### src/rtl/ibr128_ctr_seq.sv
// IBR128 CTR-mode counter-block sequencer driving a shared external 8-stage pipelined adder.
// Optional counter-wrap detection is enabled by defining IBR128_CTR_WRAP_DET_EN.
module ibr128_ctr_seq #(
   parameter int unsigned CNT_W    = 32,
   parameter int unsigned CALC_CYC = 8
) (
   input  logic             Clk,
   input  logic             RstN,
   input  logic             Start,
   input  logic             Abort,
   input  logic [127:0]     IvIn,
   input  logic [127:0]     StepIn,
   input  logic [CNT_W-1:0] NumBlocks,
   output logic [127:0]     CtrOut,
   output logic             CtrValid,
   input  logic             CtrReady,
   output logic [127:0]     AddA,
   output logic [127:0]     AddB,
   output logic             AddEn,
   input  logic [127:0]     AddS,
   output logic             Busy,
   output logic             Done,
   output logic             WrapErr
);

   localparam int unsigned DW       = 128;
   localparam int unsigned CCW      = (CALC_CYC > 1) ? $clog2(CALC_CYC) : 1;
   localparam logic [CCW-1:0] CALC_LAST = CCW'(CALC_CYC - 1);

   typedef enum logic [1:0] {ST_IDLE, ST_RUN, ST_DONE} state_t;

   state_t           state_q, state_nxt;
   logic [DW-1:0]    cur_q, step_q, nxt_q;
   logic [CNT_W-1:0] remain_q, remain_dec_c;
   logic [CCW-1:0]   calc_cnt_q;
   logic             valid_q, nxt_valid_q, calc_run_q, cap_pend_q;
   logic             wrap_stop_q, busy_q, done_q;
   logic             hs_c, start_acc_c, slot_free_c, wrap_c;

   assign hs_c         = valid_q & CtrReady;
   assign start_acc_c  = (state_q == ST_IDLE) & Start;
   assign slot_free_c  = ~valid_q | hs_c;
   assign remain_dec_c = hs_c ? (remain_q - CNT_W'(1)) : remain_q;

`ifdef IBR128_CTR_WRAP_DET_EN
   logic wrap_err_q;

   // A sum smaller than its operand means the 128-bit counter rolled over.
   assign wrap_c  = cap_pend_q & (AddS < cur_q);
   assign WrapErr = wrap_err_q;

   always_ff @(posedge Clk or negedge RstN) begin
      if (!RstN)                               wrap_err_q <= 1'b0;
      else if (start_acc_c)                    wrap_err_q <= 1'b0;
      else if (state_q == ST_RUN && !Abort && wrap_c) wrap_err_q <= 1'b1;
   end
`else
   assign wrap_c  = 1'b0;
   assign WrapErr = 1'b0;
`endif

   // State register plus registered Busy/Done decoded from the next state.
   always_ff @(posedge Clk or negedge RstN) begin
      if (!RstN) begin
         state_q <= ST_IDLE;
         busy_q  <= 1'b0;
         done_q  <= 1'b0;
      end else begin
         state_q <= state_nxt;
         busy_q  <= (state_nxt != ST_IDLE);
         done_q  <= (state_nxt == ST_DONE);
      end
   end

   always_comb begin
      state_nxt = state_q;
      case (state_q)
         ST_IDLE: begin
            if (Start) state_nxt = (NumBlocks == '0) ? ST_DONE : ST_RUN;
         end
         ST_RUN: begin
            if (Abort)                                              state_nxt = ST_IDLE;
            else if (hs_c && (remain_q == CNT_W'(1) || wrap_stop_q)) state_nxt = ST_DONE;
            else if (wrap_c && slot_free_c)                         state_nxt = ST_DONE;
         end
         ST_DONE: state_nxt = ST_IDLE;
         default: state_nxt = ST_IDLE;
      endcase
   end

   // Counter datapath: output slot, prefetch slot and adder sequencing.
   always_ff @(posedge Clk or negedge RstN) begin
      if (!RstN) begin
         cur_q       <= '0;
         step_q      <= '0;
         nxt_q       <= '0;
         remain_q    <= '0;
         calc_cnt_q  <= '0;
         valid_q     <= 1'b0;
         nxt_valid_q <= 1'b0;
         calc_run_q  <= 1'b0;
         cap_pend_q  <= 1'b0;
         wrap_stop_q <= 1'b0;
      end else if (start_acc_c) begin
         cur_q       <= IvIn;
         step_q      <= StepIn;
         remain_q    <= NumBlocks;
         calc_cnt_q  <= '0;
         valid_q     <= (NumBlocks != '0);
         nxt_valid_q <= 1'b0;
         calc_run_q  <= (NumBlocks > CNT_W'(1));
         cap_pend_q  <= 1'b0;
         wrap_stop_q <= 1'b0;
      end else if (state_q == ST_RUN) begin
         if (Abort) begin
            calc_cnt_q  <= '0;
            valid_q     <= 1'b0;
            nxt_valid_q <= 1'b0;
            calc_run_q  <= 1'b0;
            cap_pend_q  <= 1'b0;
            wrap_stop_q <= 1'b0;
         end else begin
            remain_q   <= remain_dec_c;
            cap_pend_q <= 1'b0;
            if (calc_run_q) begin
               calc_cnt_q <= calc_cnt_q + CCW'(1);
               if (calc_cnt_q == CALC_LAST) begin
                  calc_run_q <= 1'b0;
                  cap_pend_q <= 1'b1;
               end
            end
            // Later assignments below restart the engine whenever cur is reloaded.
            if (wrap_c) begin
               wrap_stop_q <= 1'b1;
               if (slot_free_c) valid_q <= 1'b0;
            end else if (cap_pend_q && slot_free_c) begin
               cur_q   <= AddS;
               valid_q <= 1'b1;
               if (remain_dec_c > CNT_W'(1)) begin
                  calc_run_q <= 1'b1;
                  calc_cnt_q <= '0;
               end
            end else if (cap_pend_q) begin
               nxt_q       <= AddS;
               nxt_valid_q <= 1'b1;
            end else if (hs_c && nxt_valid_q) begin
               cur_q       <= nxt_q;
               nxt_valid_q <= 1'b0;
               if (remain_dec_c > CNT_W'(1)) begin
                  calc_run_q <= 1'b1;
                  calc_cnt_q <= '0;
               end
            end else if (hs_c) begin
               valid_q <= 1'b0;
            end
         end
      end
   end

   assign CtrOut   = cur_q;
   assign CtrValid = valid_q;
   assign AddA     = cur_q;
   assign AddB     = step_q;
   assign AddEn    = calc_run_q;
   assign Busy     = busy_q;
   assign Done     = done_q;

endmodule

### config.mk
export PLATFORM = ihp-sg13g2
export DESIGN_NAME = ibr128_ctr_seq
export DESIGN_NICKNAME = d
export VERILOG_FILES = /design/src/rtl/ibr128_ctr_seq.sv
export SDC_FILE = /design/constraint.sdc
export NUM_CORES = 1
export LEC_CHECK = 0
export BUFFER_PORTS_ARGS = -buffer_cell sg13g2_buf_2
export CAP_MARGIN = 5
export CORE_AREA = 20 20 422 265
export DETAILED_ROUTE_END_ITERATION = 10
export DIE_AREA = 0 0 442 285
export GPL_ROUTABILITY_DRIVEN = 0
export HOLD_SLACK_MARGIN = 0.15
export PLACE_DENSITY = 0.64
export SETUP_SLACK_MARGIN = 0.3
export SYNTH_ARGS = -nofsm -noshare
export SYNTH_HDL_FRONTEND = slang
export SYNTH_SLANG_ARGS = --single-unit
### constraint.sdc
create_clock -name Clk -period 2.2 [get_ports Clk]
set_input_delay 0.11 -clock Clk [delete_from_list [all_inputs] [get_ports Clk]]
set_output_delay 0.11 -clock Clk [all_outputs]
set_load 0.01 [all_outputs]
==> results_dict.tcl, run 1 <==
set metrics [dict create \
    status "finished, final reports clean" \
    dr.pass1.iters 4 \
    seq_area_frac_synth 0.571 \
    setup.worst_path.end_class "flop" \
    syn_inst 2006 \
    critPathLaunchType "flop" \
    placement.io_buffers 808 \
    hold_violations 0 \
    period_needed_ns 1.87 \
    drt-initial-drc-count 1295 \
    synth_nets 2427 \
    synth_flop_cell "dfrbpq_1" \
    yosysTopAreaCell "dfrbpq_1" \
    wl_metal4_um 3500 \
    switchingPower_uw 4500 \
    synth_area_per_cell_sq_um 18.2 \
    io_pins 810 \
    synth_top_area_frac 0.571 \
    vias_per_cell 5.99 \
    p_int_uw 17800 \
    clk_latency_ns 0.29 \
    p_total_uw 22300 \
    clock.fmax_mhz 534 \
    crit_family "buffers and inverters" \
    criticalPathCategory "reg -> reg" \
    drv_cap 0 \
    p_comb_frac 0.152 \
    worst_pin_slew_ns 0.360 \
    hp-class "in -> reg" \
    metal2Wirelength_um 65000 \
    place_area_sq_um 43800 \
    initial_core_util 0.376 \
    required_ns 2.36 \
    grt_pass1_wl_um 165000 \
    rsz0062_at_grt "true" \
    drv_fanout 0 \
    grtUsageTotal 0.113 \
    fin_skew_ns 0.0104 \
    setup_viol 0 \
    netlist-cell-type-count 30 \
    seqPwrFrac 0.547 \
    final_cell_mix "846 x buf_2, 426 x dfrbpq_1, 424 x nand2_1" \
    power_density_nw_per_um2 416 \
    grt_max_degree 9 \
    whs_ns 0.228 \
    drc_errors 0 \
    yosys_warnings 1 \
    synthTopCellsByArea "dfrbpq_1 57%, mux2_1 13%, nand2_1 8.4%, a21oi_1 6.8%, buf_1 4.6%" \
    dp_hpwl_um 88300 \
    clock-sinks 426 \
    fin_tns_setup_ns 0 \
    coreArea_sq_um 97200 \
    max_stage_delay_ns 0.40 \
    swShare 0.201 \
    arrival_ns 2.04 \
    crit_path_top_delay_cell "dlygate4sd3_1" \
    clkPwrFrac 0.301 \
    clkTransAtPathRegs_ns 0.03 \
    rows 64 \
    slew_viol_final 0 \
    wl_metal3_um 45800 \
    fill_cells 4886 \
    crit_buf_inv 4 \
    fin_area_sq_um 53800 \
    final_common_cell "buf_2" \
    die_h_um 285 \
    cts_buffer_depth 3 \
    path_max_fanout 8 \
    finish.net_count 3719 \
    fp.dieW_um 442 \
    h-tree-depth 3 \
    gr-total-overflow 0 \
    area_growth_pct 47.1 \
    p_leak_uw 3.24 \
    netlist_area_sq_um 36500 \
    cts_buffers 63 \
    detail_route.wl_per_cell_um 34.7 \
    cts_tree "built" \
    ant_nets 0 \
    synth_seq_cells 426 \
    n_tap_cell 0 \
    drive_above_1_share 0.283 \
    utilization 0.553 \
    period_share 0.852 \
    crit_chain "nor2b_1, or2_1, nor2_1, nor2_1, buf_8, buf_1, buf_1, nand2_1, o21ai_1, dlygate4sd3_1" \
    grt_pass1_vias 20600 \
    grt_antenna_before_repair 1 \
    wirelength_um 115000 \
    slew_headroom 0.856 \
    vias 19800 \
    die_area_sq_um 126000 \
    cts_root_buffer "buf_16" \
    worst_ir_drop_vdd_mv 10.6 \
]
==> cell families after synthesis <==
kind of cell    Yosys count  synth area share
simple gates            530             0.113
compound gates          469             0.119
flops                   426             0.571
buf+inv                 316            0.0662
mux                     257             0.128
xor+xnor                  7           0.00278
other cells               1          0.000199
==> state kept, by name, indices dropped and copies added (netlist names) <==
signal and flops:
cap_pend_q 1, calc_cnt_q 3, Done 1, Busy 1
state_q 1, AddA 128, nxt_valid_q 1, CtrValid 1
AddEn 1, AddB 128, nxt_q 128, remain_q 32
==> worst paths after layout <==
path                                          start                        to  slack [ns]  depth (start not counted)
setup / recovery               CtrValid$_DFFE_PN0P_     AddA[125]$_DFFE_PN0P_        0.33                         10
hold / removal                             CtrReady            Done$_DFF_PN0_        0.23                          5
setup reg to reg               CtrValid$_DFFE_PN0P_     AddA[125]$_DFFE_PN0P_        0.33                         10
hold reg to reg            remain_q[12]$_DFFE_PN0P_  remain_q[12]$_DFFE_PN0P_        0.28                          2
max in group asynchronous                      RstN     AddA[116]$_DFFE_PN0P_        1.22                          5
min in group asynchronous                      RstN     nxt_q[90]$_DFFE_PN0P_        0.27                          2
==> cell type report <==
cell class	count	area (sq um)	area share
Inverter	27	147	0.00273
Timing Repair Buffer	1516	16500	0.307
Sequential cell	426	20900	0.388
Multi-Input combinational cell	1263	13300	0.247
Clock buffer	66	2990	0.0557
Antenna cell	1	5.44	0.000101
Tie cell	1	7.26	0.000135
==> what timing repair did <==
item | CTS | global route
endpoints found under the setup margin | 128 | 44
setup buffers | 3 | 2
gates resized for setup | 0 | 5
hold buffers | 420 | 0
endpoints found under the hold margin | 419 | 0
pin swaps | 1 | 1
==> worst min-delay path: stages <==
cell      delay, ns
buf_2          0.08
nand2_1        0.06
nor4_1         0.06
nand3b_1       0.07
o21ai_1        0.09
==> cells in the mapped netlist, types with 3 or more instances <==
cell type	n
o21ai_1	166
and2_1	4
or4_1	5
nand2b_1	8
nand4_1	5
nor2b_1	4
a21oi_1	274
nor3_1	11
nor4_2	5
buf_8	3
xnor2_1	3
buf_2	50
mux2_1	257
buf_1	231
nand3_1	13
dfrbpq_1	426
inv_1	27
or2_1	10
a21o_1	4
nor2_1	24
buf_4	5
nand3b_1	4
a22oi_1	17
xor2_1	4
a221oi_1	8
nor4_1	11
nand2_1	424
==> power groups by stage <==
| stage | sequential, uW | combinational, uW | clock, uW |
|---|---|---|---|
| finish | 12200 | 3400 | 6720 |
| global route | 12300 | 3630 | 7030 |
| CTS | 12200 | 3340 | 6740 |
| detailed placement | 12300 | 2830 | 0 |
| global placement | 12200 | 2810 | 0 |
| floorplan | 12300 | 1230 | 0 |
==> layer usage <==
layer | part of all wire | global-route usage | vias to the layer above
Metal5 | 0.0016 | 0.000696 | -
Metal4 | 0.031 | 0.00412 | 4
Metal3 | 0.40 | 0.165 | 531
Metal2 | 0.57 | 0.295 | 9585
Metal1 | - | - | 9636
==> stage by stage <==
step	setup WS (ns)	std cells
floorplan	0.646	2006
global placement	0.0218	2807
detailed placement	-0.156	2808
CTS	0.320	3297
global route	0.215	3300
finish	0.326	3300
Power figures use the tool's default switching activity.
==> run 2: changes to the inputs <==
ABC_CLOCK_PERIOD_IN_PS = 1700   (was default)
PLACE_DENSITY = 0.66   (was 0.64)
clock period = 1.7 ns   (was 2.2 ns; I/O delays follow)
==> run 2 against run 1 <==
Design area increased by 2.7%; setup slack worse by 0.21 ns; count of clock-buffer cells in the layout did not move; clock power grew 30%; routed wire length rose by 8.5%; sequential power increased by 30%; combinational power rose by 37%; worst hold slack gained 0.031 ns; die area did not move.
==> results_dict.tcl, run 2 (synthesized netlist as in run 1, its figures left out) <==
set metrics [dict create \
    status "finished, final reports clean" \
    fill_cells 4823 \
    drt-initial-drc-count 1598 \
    final_cell_mix "902 x buf_2, 420 x dfrbpq_1, 420 x nand2_1, 420 x dlygate4sd3_1, 257 x mux2_1" \
    hold_violations 0 \
    multi_input_area_sq_um 13500 \
    grt_util_metal2 0.320 \
    grt_antenna_before_repair 0 \
    cts_tree "built" \
    grt_pass1_vias 20700 \
    hold_end "remain_q[0]$_DFFE_PN0P_" \
    n_tap_cell 0 \
    required_ns 1.86 \
    drv_cap 0 \
    hold_depth 6 \
    h-tree-depth 3 \
    top_usage_layer "Metal2" \
    r2r_slack_ns 0.12 \
    setup_viol 0 \
    whs_ns 0.259 \
    period_needed_ns 1.58 \
    grtUsageTotal 0.120 \
    clkTransAtPathRegs_ns 0.03 \
    slew_headroom 0.879 \
    rows 64 \
    finish.net_count 3808 \
    vias_per_cell 6.17 \
    slew_viol_final 0 \
    worst_pin_slew_ns 0.303 \
    grt_max_degree 9 \
    rsz0062_at_grt "true" \
    grt_use_metal3 0.167 \
    io_pins 810 \
    period_share 0.932 \
    dr.pass1.iters 5 \
    clock-sinks 426 \
    grtUsagemetal4 0.0106 \
    clk_latency_ns 0.29 \
    coreArea_sq_um 97200 \
    cts_buffers 63 \
    grt_pass1_wl_um 173000 \
    power_density_nw_per_um2 530 \
    utilization 0.568 \
    p_leak_uw 3.17 \
    dp_hpwl_um 94700 \
    setup.worst_path.end_class "flop" \
    drv_fanout 0 \
    worst_ir_drop_vdd_mv 12.0 \
    cts_root_buffer "buf_16" \
    criticalPathCategory "reg -> reg" \
    fp.dieW_um 442 \
    hp-class "in -> reg" \
    die_area_sq_um 126000 \
    arrival_ns 1.74 \
    fin_skew_ns 0.0131 \
    reg2reg_to "remain_q[13]$_DFFE_PN0P_" \
    register_area_sq_um 20900 \
    critPathLaunchType "flop" \
    area_growth_pct 51.2 \
    cts_buffer_depth 3 \
    clock.fmax_mhz 631 \
    hp-start "CtrReady" \
    drive_above_1_share 0.319 \
    placement.io_buffers 808 \
    timing.rr.start "remain_q[5]$_DFFE_PN0P_" \
    vias 20900 \
    drc_errors 0 \
    path_max_fanout 5 \
    die_h_um 285 \
    final_common_cell "buf_2" \
    n_antenna_cell 0 \
    ant_nets 0 \
    ff2ff_path_depth 10 \
    initial_core_util 0.376 \
    wirelength_um 124000 \
    gr-total-overflow 0 \
    detail_route.wl_per_cell_um 36.7 \
]
## run 2: per-layer routing
metal	wire length, um	share of wire
Metal2	69400	0.56
Metal3	46900	0.38
Metal4	7520	0.061
Metal5	389	0.0031
## run 2: how the worst max path moves through the flow
stage / start / endpoint / cells past startpoint
3_5_place_dp: CtrValid$_DFFE_PN0P_ / remain_q[20]$_DFFE_PN0P_ / 8
2_1_floorplan: remain_q[9]$_DFFE_PN0P_ / calc_cnt_q[0]$_DFFE_PN0P_ / 11
3_3_place_gp: remain_q[23]$_DFFE_PN0P_ / calc_cnt_q[2]$_DFFE_PN0P_ / 8
5_1_grt: remain_q[18]$_DFFE_PN0P_ / calc_cnt_q[0]$_DFFE_PN0P_ / 9
4_1_cts: remain_q[3]$_DFFE_PN0P_ / calc_cnt_q[0]$_DFFE_PN0P_ / 8
6_report: remain_q[5]$_DFFE_PN0P_ / remain_q[13]$_DFFE_PN0P_ / 10
## run 2: area by class of cell
| type | count | share of cell area |
|---|---|---|
| clock buffer | 66 | 0.0542 |
| inverter | 27 | 0.00276 |
| multi-input combinational | 1263 | 0.245 |
| sequential | 426 | 0.378 |
| tie | 1 | 0.000131 |
| timing repair buffer | 1605 | 0.320 |
## run 2: power by group
part | total, uW | internal [uW] | switching (uW)
combinational | 4660 | 2390 | 2270
sequential | 15900 | 15200 | 701
clock | 8720 | 5640 | 3070
## run 2: critical path, cell delays in order, from the launching register on
cell      delay, ns
dfrbpq_1       0.18
or4_1          0.26
or4_1          0.22
buf_1          0.09
buf_2          0.08
or2_2          0.17
buf_2          0.10
nor2_2         0.10
buf_2          0.11
a21oi_2        0.06
o21ai_1        0.09
## run 2: stage by stage
stage	instances	area [sq um]	worst slack (ns)	power, uW	setup TNS, ns
3_3_place_gp	2843	44300	0.0720	19600	0
2_1_floorplan	2006	36600	0.236	17500	0
5_1_grt	3388	55200	-0.0318	30000	-0.0511
6_report	3388	55200	0.116	29200	0
4_1_cts	3358	54500	0.198	29100	0
3_5_place_dp	2843	44300	0.0652	19700	0
## run 2: timing repair
item | in CTS | in global routing
setup buffers | 29 | 30
hold buffers | 420 | 0
setup endpoints to repair | 180 | 210
pin swaps | 26 | 39
resized for setup | 39 | 134
endpoints found under the hold margin | 423 | 0
